===== config.mk =====
export PLATFORM = asap7
export DESIGN_NAME = quad_step_decoder
export DESIGN_NICKNAME = d
export VERILOG_FILES = /design/src/rtl/qdec_pkg.sv /design/src/rtl/qdec_filter.sv /design/src/rtl/quad_step_decoder.sv
export SDC_FILE = /design/constraint.sdc
export NUM_CORES = 1
export LEC_CHECK = 0
export BUFFER_PORTS_ARGS = -buffer_cell BUFx3_ASAP7_75t_R
export CORE_ASPECT_RATIO = 0.9
export CORE_MARGIN = 1.2
export CORE_UTILIZATION = 53
export CORNER = WC
export CTS_BUF_LIST = BUFx4_ASAP7_75t_R BUFx8_ASAP7_75t_R BUFx16f_ASAP7_75t_R
export DETAILED_ROUTE_END_ITERATION = 8
export PLACE_DENSITY = 0.78
export SLEW_MARGIN = 20
export SYNTH_ARGS = -nofsm -noshare
export SYNTH_HDL_FRONTEND = slang
export SYNTH_HIERARCHICAL = 1
export SYNTH_MINIMUM_KEEP_SIZE = 0
export SYNTH_SLANG_ARGS = --single-unit

===== constraint.sdc =====
# times in ps, capacitances in fF
create_clock -name clock -period 360 [get_ports clock]
set_clock_uncertainty 20 [all_clocks]
set_input_delay 72 -clock clock [delete_from_list [all_inputs] [get_ports clock]]
set_output_delay 72 -clock clock [all_outputs]
set_load 1 [all_outputs]

===== src/rtl/qdec_pkg.sv =====
// qdec_pkg: shared states, Gray phases and step classification for the quadrature decoder
package qdec_pkg;
  typedef enum logic {INIT, TRACK} state_t;
  typedef enum logic [1:0] {NONE, FWD, REV, ILLEGAL} step_t;
  localparam logic [1:0] PH0 = 2'b00;
  localparam logic [1:0] PH1 = 2'b10;
  localparam logic [1:0] PH2 = 2'b11;
  localparam logic [1:0] PH3 = 2'b01;
  function automatic logic [1:0] fwd_of(input logic [1:0] p);
    return p == PH0 ? PH1 : p == PH1 ? PH2 : p == PH2 ? PH3 : PH0;
  endfunction
  function automatic step_t classify(input logic [1:0] p, input logic [1:0] n);
    return p == n ? NONE : n == fwd_of(p) ? FWD : p == fwd_of(n) ? REV : ILLEGAL;
  endfunction
endpackage


===== src/rtl/qdec_filter.sv =====
// qdec_filter: 2-flop synchroniser plus FILTER_LEN-cycle glitch filter for one encoder bit
module qdec_filter #(
  parameter int FILTER_LEN = 3
) (
  input  logic clock,
  input  logic reset,
  input  logic i_raw,
  output logic o_filt,
  output logic o_busy
);
  localparam logic [3:0] LEN = 4'(FILTER_LEN);
  logic r_s1, r_s2, r_filt;
  logic [3:0] r_cnt;
  // synchronise, then accept a new level only after it has held LEN cycles
  always_ff @(posedge clock) begin
    if (reset) begin
      r_s1 <= 1'b0;
      r_s2 <= 1'b0;
      r_filt <= 1'b0;
      r_cnt <= 4'd0;
    end else begin
      r_s1 <= i_raw;
      r_s2 <= r_s1;
      if (r_s2 == r_filt) r_cnt <= 4'd0;
      else if (r_cnt + 4'd1 == LEN) begin
        r_filt <= r_s2;
        r_cnt <= 4'd0;
      end else r_cnt <= r_cnt + 4'd1;
    end
  end
  assign o_filt = r_filt;
  // busy covers levels still in the synchroniser so settling waits for them too
  assign o_busy = (r_cnt != 4'd0) | (r_s1 != r_filt) | (r_s2 != r_filt);
endmodule


===== src/rtl/quad_step_decoder.sv =====
// quad_step_decoder: quadrature A/B/index to count/direction/load pulses; QDEC_X1_DECODE_EN selects X1 decoding
module quad_step_decoder
  import qdec_pkg::*;
#(
  parameter int FILTER_LEN = 3
) (
  input  logic clock,
  input  logic reset,
  input  logic a_in,
  input  logic b_in,
  input  logic idx_in,
  input  logic err_clr,
  output logic enable,
  output logic updown,
  output logic load,
  output logic error
);
  localparam logic [3:0] LEN = 4'(FILTER_LEN);
  logic w_a, w_b, w_idx, w_fwd, w_rev, w_quiet;
  logic [2:0] w_busy;
  logic [1:0] w_ab;
  step_t w_step;
  state_t r_state;
  logic [1:0] r_prev;
  logic r_idx_prev, r_en, r_ud, r_ld, r_err;
  logic [3:0] r_settle;
  qdec_filter #(.FILTER_LEN(FILTER_LEN)) u_fa (.clock(clock), .reset(reset), .i_raw(a_in), .o_filt(w_a), .o_busy(w_busy[0]));
  qdec_filter #(.FILTER_LEN(FILTER_LEN)) u_fb (.clock(clock), .reset(reset), .i_raw(b_in), .o_filt(w_b), .o_busy(w_busy[1]));
  qdec_filter #(.FILTER_LEN(FILTER_LEN)) u_fi (.clock(clock), .reset(reset), .i_raw(idx_in), .o_filt(w_idx), .o_busy(w_busy[2]));
  assign w_ab = {w_a, w_b};
  assign w_quiet = ~|w_busy;
  assign w_step = classify(r_prev, w_ab);
`ifdef QDEC_X1_DECODE_EN
  assign w_fwd = w_step == FWD && r_prev == PH0;
  assign w_rev = w_step == REV && r_prev == PH1;
`else
  assign w_fwd = w_step == FWD;
  assign w_rev = w_step == REV;
`endif
  // settle in INIT adopting the resting phase, then decode steps and index in TRACK
  always_ff @(posedge clock) begin
    if (reset) begin
      r_state <= INIT;
      r_prev <= 2'b00;
      r_idx_prev <= 1'b0;
      r_settle <= 4'd0;
      r_en <= 1'b0;
      r_ud <= 1'b0;
      r_ld <= 1'b0;
      r_err <= 1'b0;
    end else begin
      r_prev <= w_ab;
      r_idx_prev <= w_idx;
      r_err <= (r_state == TRACK && w_step == ILLEGAL) | (r_err & ~err_clr);
      if (r_state == INIT) begin
        r_en <= 1'b0;
        r_ld <= 1'b0;
        r_settle <= w_quiet ? r_settle + 4'd1 : 4'd0;
        if (w_quiet && r_settle + 4'd1 == LEN) r_state <= TRACK;
      end else begin
        r_en <= w_fwd | w_rev;
        r_ud <= w_fwd ? 1'b0 : w_rev ? 1'b1 : r_ud;
        r_ld <= w_idx & ~r_idx_prev;
      end
    end
  end
  assign enable = r_en;
  assign updown = r_ud;
  assign load = r_ld;
  assign error = r_err;
endmodule


# Yosys cells after proc, flatten, opt, wreduce, memory -nomap -nowiden
# Index checks and enable logic that the tools add are counted.
dict set report classes {
  muxes 14
  n_reduce_logical 18
  n_addsub 4
  n_eq_ne 23
  bitwise 16
}
# operator count
set ops {}
lappend ops {{$add A4 B1 Y4 const B} 4}
lappend ops {{$eq A4 B2 Y1 const B} 4}
lappend ops {{$eq A2 B2 Y1 const B} 6}
lappend ops {{$mux W2} 6}
lappend ops {{$reduce_bool A4 Y1} 3}
lappend ops {{$reduce_or A3 Y1} 4}
lappend ops {{$or A1 B1 Y1} 8}
lappend ops {{$reduce_and A2 Y1} 4}
lappend ops {{$mux W1} 7}
lappend ops {{$eq A2 B2 Y1} 3}
lappend ops {{$ne A1 B1 Y1} 6}
lappend ops {{$not A1 Y1} 6}
lappend ops {{$logic_not A2 Y1} 2}
lappend ops {{$mux W4} 1}
lappend ops {{$eq A1 B1 Y1} 3}
lappend ops {{$and A1 B1 Y1} 2}
lappend ops {{$eq A2 B1 Y1 const B} 1}
lappend ops {{$logic_and A1 B1 Y1} 2}
lappend ops {{$reduce_bool A2 Y1} 1}
lappend ops {{$reduce_or A2 Y1} 1}
lappend ops {{$logic_not A1 Y1} 1}
dict set report totals {
  register_bits 33
  elab_cells 95
  inputBits 6
}

# Depth between registers and ports, before layout
# Gate-level depths: netlist (run 1).
dict set report logic_depth {
  depth_word 11
  mapped_depth 6
  mapped_depth_nobuf 6
}

# Cells and area by module
# Netlist (run 1), hierarchy kept.
# module seq_area_each_um2 n_inst cells_per_inst area_each_um2
set by_module_without_submodules {}
lappend by_module_without_submodules {qdec_filter 2.041 3 32 4.403}
lappend by_module_without_submodules {quad_step_decoder 3.499 1 57 8.267}

# Least setup slack after synthesis (run 1)
# OpenSTA, ideal clock, no wires.
dict set report synth_path {
  path_type {flip-flop to flip-flop}
  start {register u_fi.r_filt, in the netlist u_fi/o_filt}
  end {register r_settle[1]}
  arrival_ps 352.5
  required_time_ps 310.8
  path_stages_with_launch 7
  setup_slack_ps -41.7
  n_path_buf 0
  path_cell_list {DFFHQNx1 OR3x1 OA21x2 OR4x1 OR3x1 AOI21x1 AND3x2}
}
dict set report synth_between {
  elab_chain_cells 5
  word_cells_on_any_way 6
}
# element line_no
set synth_lines {}
lappend synth_lines {{from (decl)} qdec_filter.sv:12} ;# logic r_s1, r_s2, r_filt;
lappend synth_lines {{from (signal assigned)} qdec_filter.sv:26} ;# r_filt <= r_s2;
lappend synth_lines {{$ne A1 B1 Y1} qdec_filter.sv:33} ;# assign o_busy = (r_cnt != 4'd0) | (r_s1 != r_filt) | (r_s2 != r_filt);
lappend synth_lines {{$or A1 B1 Y1} qdec_filter.sv:33}
lappend synth_lines {{$or A1 B1 Y1 *} qdec_filter.sv:33}
lappend synth_lines {{net w_busy[2]} quad_step_decoder.sv:20} ;# logic [2:0] w_busy;
lappend synth_lines {{$reduce_or A3 Y1 *} quad_step_decoder.sv:31} ;# assign w_quiet = ~|w_busy;
lappend synth_lines {{$mux W4 *} quad_step_decoder.sv:58} ;# r_settle <= w_quiet ? r_settle + 4'd1 : 4'd0;
lappend synth_lines {{to (signal assigned)} quad_step_decoder.sv:58}
lappend synth_lines {{to (decl)} quad_step_decoder.sv:26} ;# logic [3:0] r_settle;
# The timed path passes the listed nets; every way through them passes the cells marked *.
# A chain may end at the register's enable or synchronous reset.

# Worst setup path in the final report (run 1)
dict set report layout_path {
  start {register u_fa.r_s2}
  end {register r_settle[3]}
}
dict set report layout_between {
  elab_chain_cells 4
}
# element line_no
set layout_lines {}
lappend layout_lines {{from (decl)} qdec_filter.sv:12}
lappend layout_lines {{from (signal assigned)} qdec_filter.sv:23} ;# r_s2 <= r_s1;
lappend layout_lines {{$ne A1 B1 Y1} qdec_filter.sv:33}
lappend layout_lines {{$or A1 B1 Y1} qdec_filter.sv:33}
lappend layout_lines {{net w_busy[0]} quad_step_decoder.sv:20}
lappend layout_lines {{$reduce_or A3 Y1} quad_step_decoder.sv:31}
lappend layout_lines {{$mux W4} quad_step_decoder.sv:58}
# The timed path passes the listed nets, and every way through them passes these cells.

==> flow_metrics.env, run 1 <==
export IMPL_clk_pin_slew_worst_paths_ps=31
export IMPL_whs_path_depth=2
export IMPL_period_share=1.13
export IMPL_hp_start="reset"
export IMPL_port_buffers=9
export IMPL_final_common_cell="DFFHQNx1"
export IMPL_synth_net_count=159
export IMPL_reg2reg_slack_ps=-45
export IMPL_grt_pass1_wl_um=543
export IMPL_period_minus_slack_ps=405
export IMPL_vias=1344
export IMPL_async_reset_ff_frac=0
export IMPL_grt_max_degree=14
export IMPL_holdPathEnd="u_fi/r_s2$_SDFF_PP0_"
export IMPL_outcome="finished with violations"
export IMPL_synth_seq_cells=33
export IMPL_drive_above_1_share=0.472
export IMPL_regArea_um2=9.62
export IMPL_hpwlAfterDp_um=238
export IMPL_r2r_start="u_fa/r_s2$_SDFF_PP0_"
export IMPL_violations="setup timing"
export IMPL_synth_seq_area_share=0.448
export IMPL_gp_congestion=0.516
export IMPL_cp_arrival_ps=443
export IMPL_io_pins=10
export IMPL_root_buffer="BUFx4"
export IMPL_die_w_um=9.11
export IMPL_cp_common_cell="OR3x1"
export IMPL_crit_required_ps=398
export IMPL_cts_htree_levels=2
export IMPL_fmax_mhz=2470
export IMPL_avgSynthCellArea_um2=0.140
export IMPL_die_height_um=8.44
export IMPL_place_ws_ps=-44.9
export IMPL_path_cells="OR3x1 -> OA21x2 -> OR4x1 -> OR3x1 -> AOI21x1 -> AND3x2"
export IMPL_grt_pass1_vias=1378
export IMPL_worst_pin_slew_ps=142
export IMPL_hold_viol=0
export IMPL_ant_nets=0
export IMPL_setup_viol=5
export IMPL_drv_cap=0
export IMPL_yosys_warnings=35
export IMPL_postLayoutSetupSlackWorst_ps=-45.2
export IMPL_grt_ovfl_total=0
export IMPL_crit_path_max_incr_delay_ps=96
export IMPL_worstPathMaxFanout=5
export IMPL_final_cell_mix="DFFHQNx1 (33), BUFx2 (30), INVx1 (17)"
export IMPL_rsz0062_at_grt="true"
export IMPL_rows=21
export IMPL_leakage_nw=365
export IMPL_drt_pass1_iter_count=2
export IMPL_relSlewSlack=0.556
export IMPL_wl_per_cell_um=1.27
export IMPL_antenna_cells=0
export IMPL_syn_area_um2=21.5
export IMPL_coreArea_um2=37.7
export IMPL_min_path_type="input port to register"
export IMPL_syn_inst=153
export IMPL_worstSetupPathType="register to register"
export IMPL_die_area_um2=76.9
export IMPL_cts_buffers=5
export IMPL_synthToLayoutAreaGrowth_pct=22.6
export IMPL_hold_ws_ps=12.0
export IMPL_critPathSlowestCell="DFFHQNx1"
export IMPL_vias_per_cell=5.58
export IMPL_synthFlopType="DFFHQNx1"
export IMPL_fin_util=0.699
export IMPL_slew_viol_final=0
export IMPL_synthDistinctLibCells=27
export IMPL_num_nets_final=204
export IMPL_r2r_cells=6
export IMPL_power_density_nw_per_um2=6120
export IMPL_end_kind="register"
export IMPL_drtIter0Drc=8
export IMPL_clock_sinks=33
export IMPL_multi_input_area_um2=10.5
export IMPL_cts_resized=0
export IMPL_vdd_ir_drop_worst_v=0.00186
export IMPL_drc=0
export IMPL_worstSkewPairLatency_ps=78
export IMPL_cp_start_kind="register"
export IMPL_cts_tree="done"
export IMPL_grtUsageTotal=0.0560
export IMPL_r2r_end="r_settle[3]$_SDFFE_PP0N_"
export IMPL_fill_cells=185
export IMPL_finalWirelength_um=307
export IMPL_initial_utilization=0.570
export IMPL_cts_path_max_buffers=2
==> cells in the mapped netlist, types with 2 or more instances <==
master | n | area share
AND2x2 | 15 | 0.061
AND3x1 | 11 | 0.045
AND3x2 | 3 | 0.014
AND5x1 | 3 | 0.016
AO21x1 | 2 | 0.0081
AO31x2 | 2 | 0.022
AOI211x1 | 3 | 0.024
DFFHQNx1 | 33 | 0.45
INVx1 | 17 | 0.035
INVx2 | 4 | 0.011
NAND2x1 | 6 | 0.024
NOR2x1 | 7 | 0.029
OA21x2 | 9 | 0.043
OAI21x1 | 3 | 0.016
OR3x1 | 11 | 0.045
OR4x1 | 4 | 0.019
XNOR2x2 | 5 | 0.037
XOR2x2 | 6 | 0.045
==> critical path, delay by kind of cell, from the launching register on <==
family / cells / cell delay (ps)
AOI/OAI and AO/OA: 2 / 62
DFF: 1 / 96
and+or+nand+nor: 4 / 207
==> how the worst max path moves through the flow <==
stage	start	end	slack [ps]	depth (start not counted)
floorplan	u_fa/o_filt$_SDFFE_PP0P_	r_settle[1]$_SDFFE_PP0N_	-33	6
global placement	u_fa/r_s2$_SDFF_PP0_	r_settle[2]$_SDFFE_PP0N_	-37	6
detailed placement	u_fa/o_filt$_SDFFE_PP0P_	r_settle[1]$_SDFFE_PP0N_	-45	6
CTS	u_fa/r_s2$_SDFF_PP0_	r_settle[3]$_SDFFE_PP0N_	-46	6
global route	u_fa/r_s1$_SDFF_PP0_	r_settle[1]$_SDFFE_PP0N_	-57	6
finish	u_fa/r_s2$_SDFF_PP0_	r_settle[3]$_SDFFE_PP0N_	-45	6
==> final cells by class <==
type	count	area share
Multi-Input combinational cell	97	0.400
Inverter	22	0.0404
Timing Repair Buffer	39	0.113
Clock inverter	1	0.00221
Clock buffer	7	0.0327
Tap cell	42	0.0465
Sequential cell	33	0.365
==> stage by stage <==
stage,instance area [µm²],total power [mW],TNS [ps],std cells
floorplan,21.5,0.0977,-142,153
global placement,25.0,0.101,-166,228
detailed placement,25.0,0.101,-200,228
CTS,26.3,0.162,-197,241
global route,26.3,0.165,-254,241
finish,26.3,0.161,-193,241
==> state kept, by name (all words and copies together), names as in the netlist, 2 cells and up <==
| register | cells |
|---|---|
| u_fi/r_cnt | 4 |
| u_fb/r_cnt | 4 |
| r_prev | 2 |
| r_settle | 4 |
| u_fa/r_cnt | 4 |
==> power by group <==
part	total (mW)	switching [mW]	internal [mW]
Sequential	0.0879	0.00124	0.0866
Combinational	0.0107	0.00445	0.00599
Clock	0.0625	0.0278	0.0347
==> timing repair <==
action	CTS	global route
endpoints found under the setup margin	5	5
setup buffers	2	0
endpoints found under the hold margin	3	0
hold buffers	3	0
==> per-layer routing <==
metal | vias up | GRT usage | wire length (µm)
M1 | 598 | - | -
M2 | 680 | 0.118 | 130
M3 | 54 | 0.112 | 147
M4 | 10 | 0.0238 | 23
M5 | 2 | 0.0206 | 6
M6 | 0 | 0 | 0
M7 | - | 0 | 0
==> logic make-up (layout without fill, tap and decap cells) <==
logic type             count (synthesis)  count (layout)  share of synthesized area
AO/OA/AOI/OAI                         21              21                      0.126
XOR/XNOR                              12              12                     0.0903
buffers and inverters                 23              69                     0.0618
flip-flops                            33              33                      0.448
AND/OR/NAND/NOR                       64              64                      0.274
Power figures use the tool's default switching activity.
==> inputs of run 2 (changes only) <==
--- a/config.mk
+++ b/config.mk
@@ -5,13 +5,12 @@
 export SDC_FILE = /design/constraint.sdc
 export NUM_CORES = 1
 export LEC_CHECK = 0
-export BUFFER_PORTS_ARGS = -buffer_cell BUFx3_ASAP7_75t_R
 export CORE_ASPECT_RATIO = 0.9
 export CORE_MARGIN = 1.2
-export CORE_UTILIZATION = 53
+export CORE_UTILIZATION = 58
 export CORNER = WC
-export CTS_BUF_LIST = BUFx4_ASAP7_75t_R BUFx8_ASAP7_75t_R BUFx16f_ASAP7_75t_R
 export DETAILED_ROUTE_END_ITERATION = 8
+export DONT_BUFFER_PORTS = 1
 export PLACE_DENSITY = 0.78
 export SLEW_MARGIN = 20
 export SYNTH_ARGS = -nofsm -noshare
==> constraint.sdc (replaced) <==
# times in ps, capacitances in fF
create_clock -name clock -period 490 [get_ports clock]
set_clock_uncertainty 20 [all_clocks]
set_input_delay 98 -clock clock [delete_from_list [all_inputs] [get_ports clock]]
set_output_delay 98 -clock clock [all_outputs]
set_load 1 [all_outputs]
==> flow_metrics.env, run 2 (synthesis gave the netlist of run 1 again) <==
export IMPL_slew_viol_final=0
export IMPL_port_buffers=0
export IMPL_grt_pass1_wl_um=509
export IMPL_power_density_nw_per_um2=4750
export IMPL_die_area_um2=72.0
export IMPL_final_common_cell="DFFHQNx1"
export IMPL_relSlewSlack=0.536
export IMPL_initial_utilization=0.624
export IMPL_period_share=0.877
export IMPL_fin_setup_tns_ps=0
export IMPL_grt_pass1_vias=1242
export IMPL_whs_path_depth=2
export IMPL_coreArea_um2=34.4
export IMPL_cp_start_kind="register"
export IMPL_grt_ovfl_total=0
export IMPL_outcome="finished clean"
export IMPL_drtIter0Drc=5
export IMPL_die_w_um=8.81
export IMPL_wl_m3_um=145
export IMPL_cts_buffers=5
export IMPL_drive_above_1_share=0.364
export IMPL_synthToLayoutAreaGrowth_pct=9.64
export IMPL_cts_path_max_buffers=2
export IMPL_finalWirelength_um=302
export IMPL_worstSkewPairLatency_ps=77
export IMPL_setup_viol=0
export IMPL_drc=0
export IMPL_ant_nets=0
export IMPL_clock_sinks=33
export IMPL_fmax_mhz=2330
export IMPL_vias=1262
export IMPL_rows=20
export IMPL_cp_arrival_ps=467
export IMPL_fill_cells=164
export IMPL_root_buffer="BUFx2"
export IMPL_p_total_mw=0.112
export IMPL_io_pins=10
export IMPL_hpwlAfterDp_um=218
export IMPL_drt_pass1_iter_count=2
export IMPL_gp_congestion=0.470
export IMPL_vias_per_cell=6.16
export IMPL_cts_tree="done"
export IMPL_m2Wirelength_um=128
export IMPL_antenna_cells=0
export IMPL_hold_viol=0
export IMPL_grt_max_degree=11
export IMPL_final_cell_mix="DFFHQNx1 (33), INVx1 (17), AND2x2 (15)"
export IMPL_end_kind="register"
export IMPL_drv_cap=0
export IMPL_clk_pin_slew_worst_paths_ps=48
export IMPL_rsz0062_at_grt="false"
export IMPL_r2r_cells=6
export IMPL_crit_required_ps=527
export IMPL_worst_pin_slew_ps=149
export IMPL_grtUsageTotal=0.0552
export IMPL_vdd_ir_drop_worst_v=0.00143
export IMPL_min_path_type="input port to register"
export IMPL_routed_wl_m4_um=18
export IMPL_worstPathMaxFanout=5
export IMPL_wl_per_cell_um=1.47
export IMPL_num_nets_final=170
export IMPL_worstSetupPathType="register to register"
export IMPL_cts_htree_levels=2
export IMPL_leakage_nw=303
export IMPL_die_height_um=8.17
export IMPL_hold_ws_ps=9.45
export IMPL_period_minus_slack_ps=430
-- run 2: final timing paths --
check	start	to	slack [ps]
min reg2reg	r_idx_prev$_SDFF_PP0_	load$_SDFF_PP0_	50
min	reset	u_fi/r_s1$_SDFF_PP0_	9
max reg2reg	u_fi/o_filt$_SDFFE_PP0P_	r_settle[2]$_SDFFE_PP0N_	60
max	u_fi/o_filt$_SDFFE_PP0P_	r_settle[2]$_SDFFE_PP0N_	60
-- run 2: worst max-delay path: stages (launching register included) --
cell and delay, ps:
DFFHQNx1 110, OR3x1 54, OA21x2 27, OR4x1 59
OR3x1 49, AOI21x1 36, AND3x2 55
-- run 2: final cells by class --
class                           instances  area [µm²]  area share
Inverter                               22        1.06      0.0452
Timing Repair Buffer                    5       0.365      0.0155
Multi-Input combinational cell         97        10.5       0.447
Sequential cell                        33        9.62       0.409
Tap cell                               40        1.17      0.0495
Clock buffer                            8       0.802      0.0341
-- run 2: what timing repair did --
action	4_1_cts	5_1_grt
gates resized for setup	0	0
hold buffers	4	1
setup buffers	0	0
endpoints found under the hold margin	9	2
-- run 2: power breakdown --
group,internal (mW),switching [mW]
Combinational,0.00334,0.00241
Clock,0.0206,0.0206
Sequential,0.0633,0.00129
Total,0.0872,0.0243
-- run 2: stage by stage --
step | setup WS, ps | cells | cell area [µm²] | util
finish | 60.1 | 205 | 23.5 | 0.684
global route | 45.7 | 205 | 23.5 | 0.684
detailed placement | 65.4 | 192 | 22.4 | 0.650
global placement | 69.8 | 192 | 22.4 | 0.650
CTS | 57.6 | 204 | 23.5 | 0.682
floorplan | 88.3 | 153 | 21.5 | -
-- run 2: layer usage --
layer  track usage  vias up  share of wire
M1               -      531              -
M2           0.113      679           0.42
M3           0.107       39           0.48
M4          0.0211       13          0.060
M5          0.0296        0          0.033
M6               0        0              0
M7               0        -              0
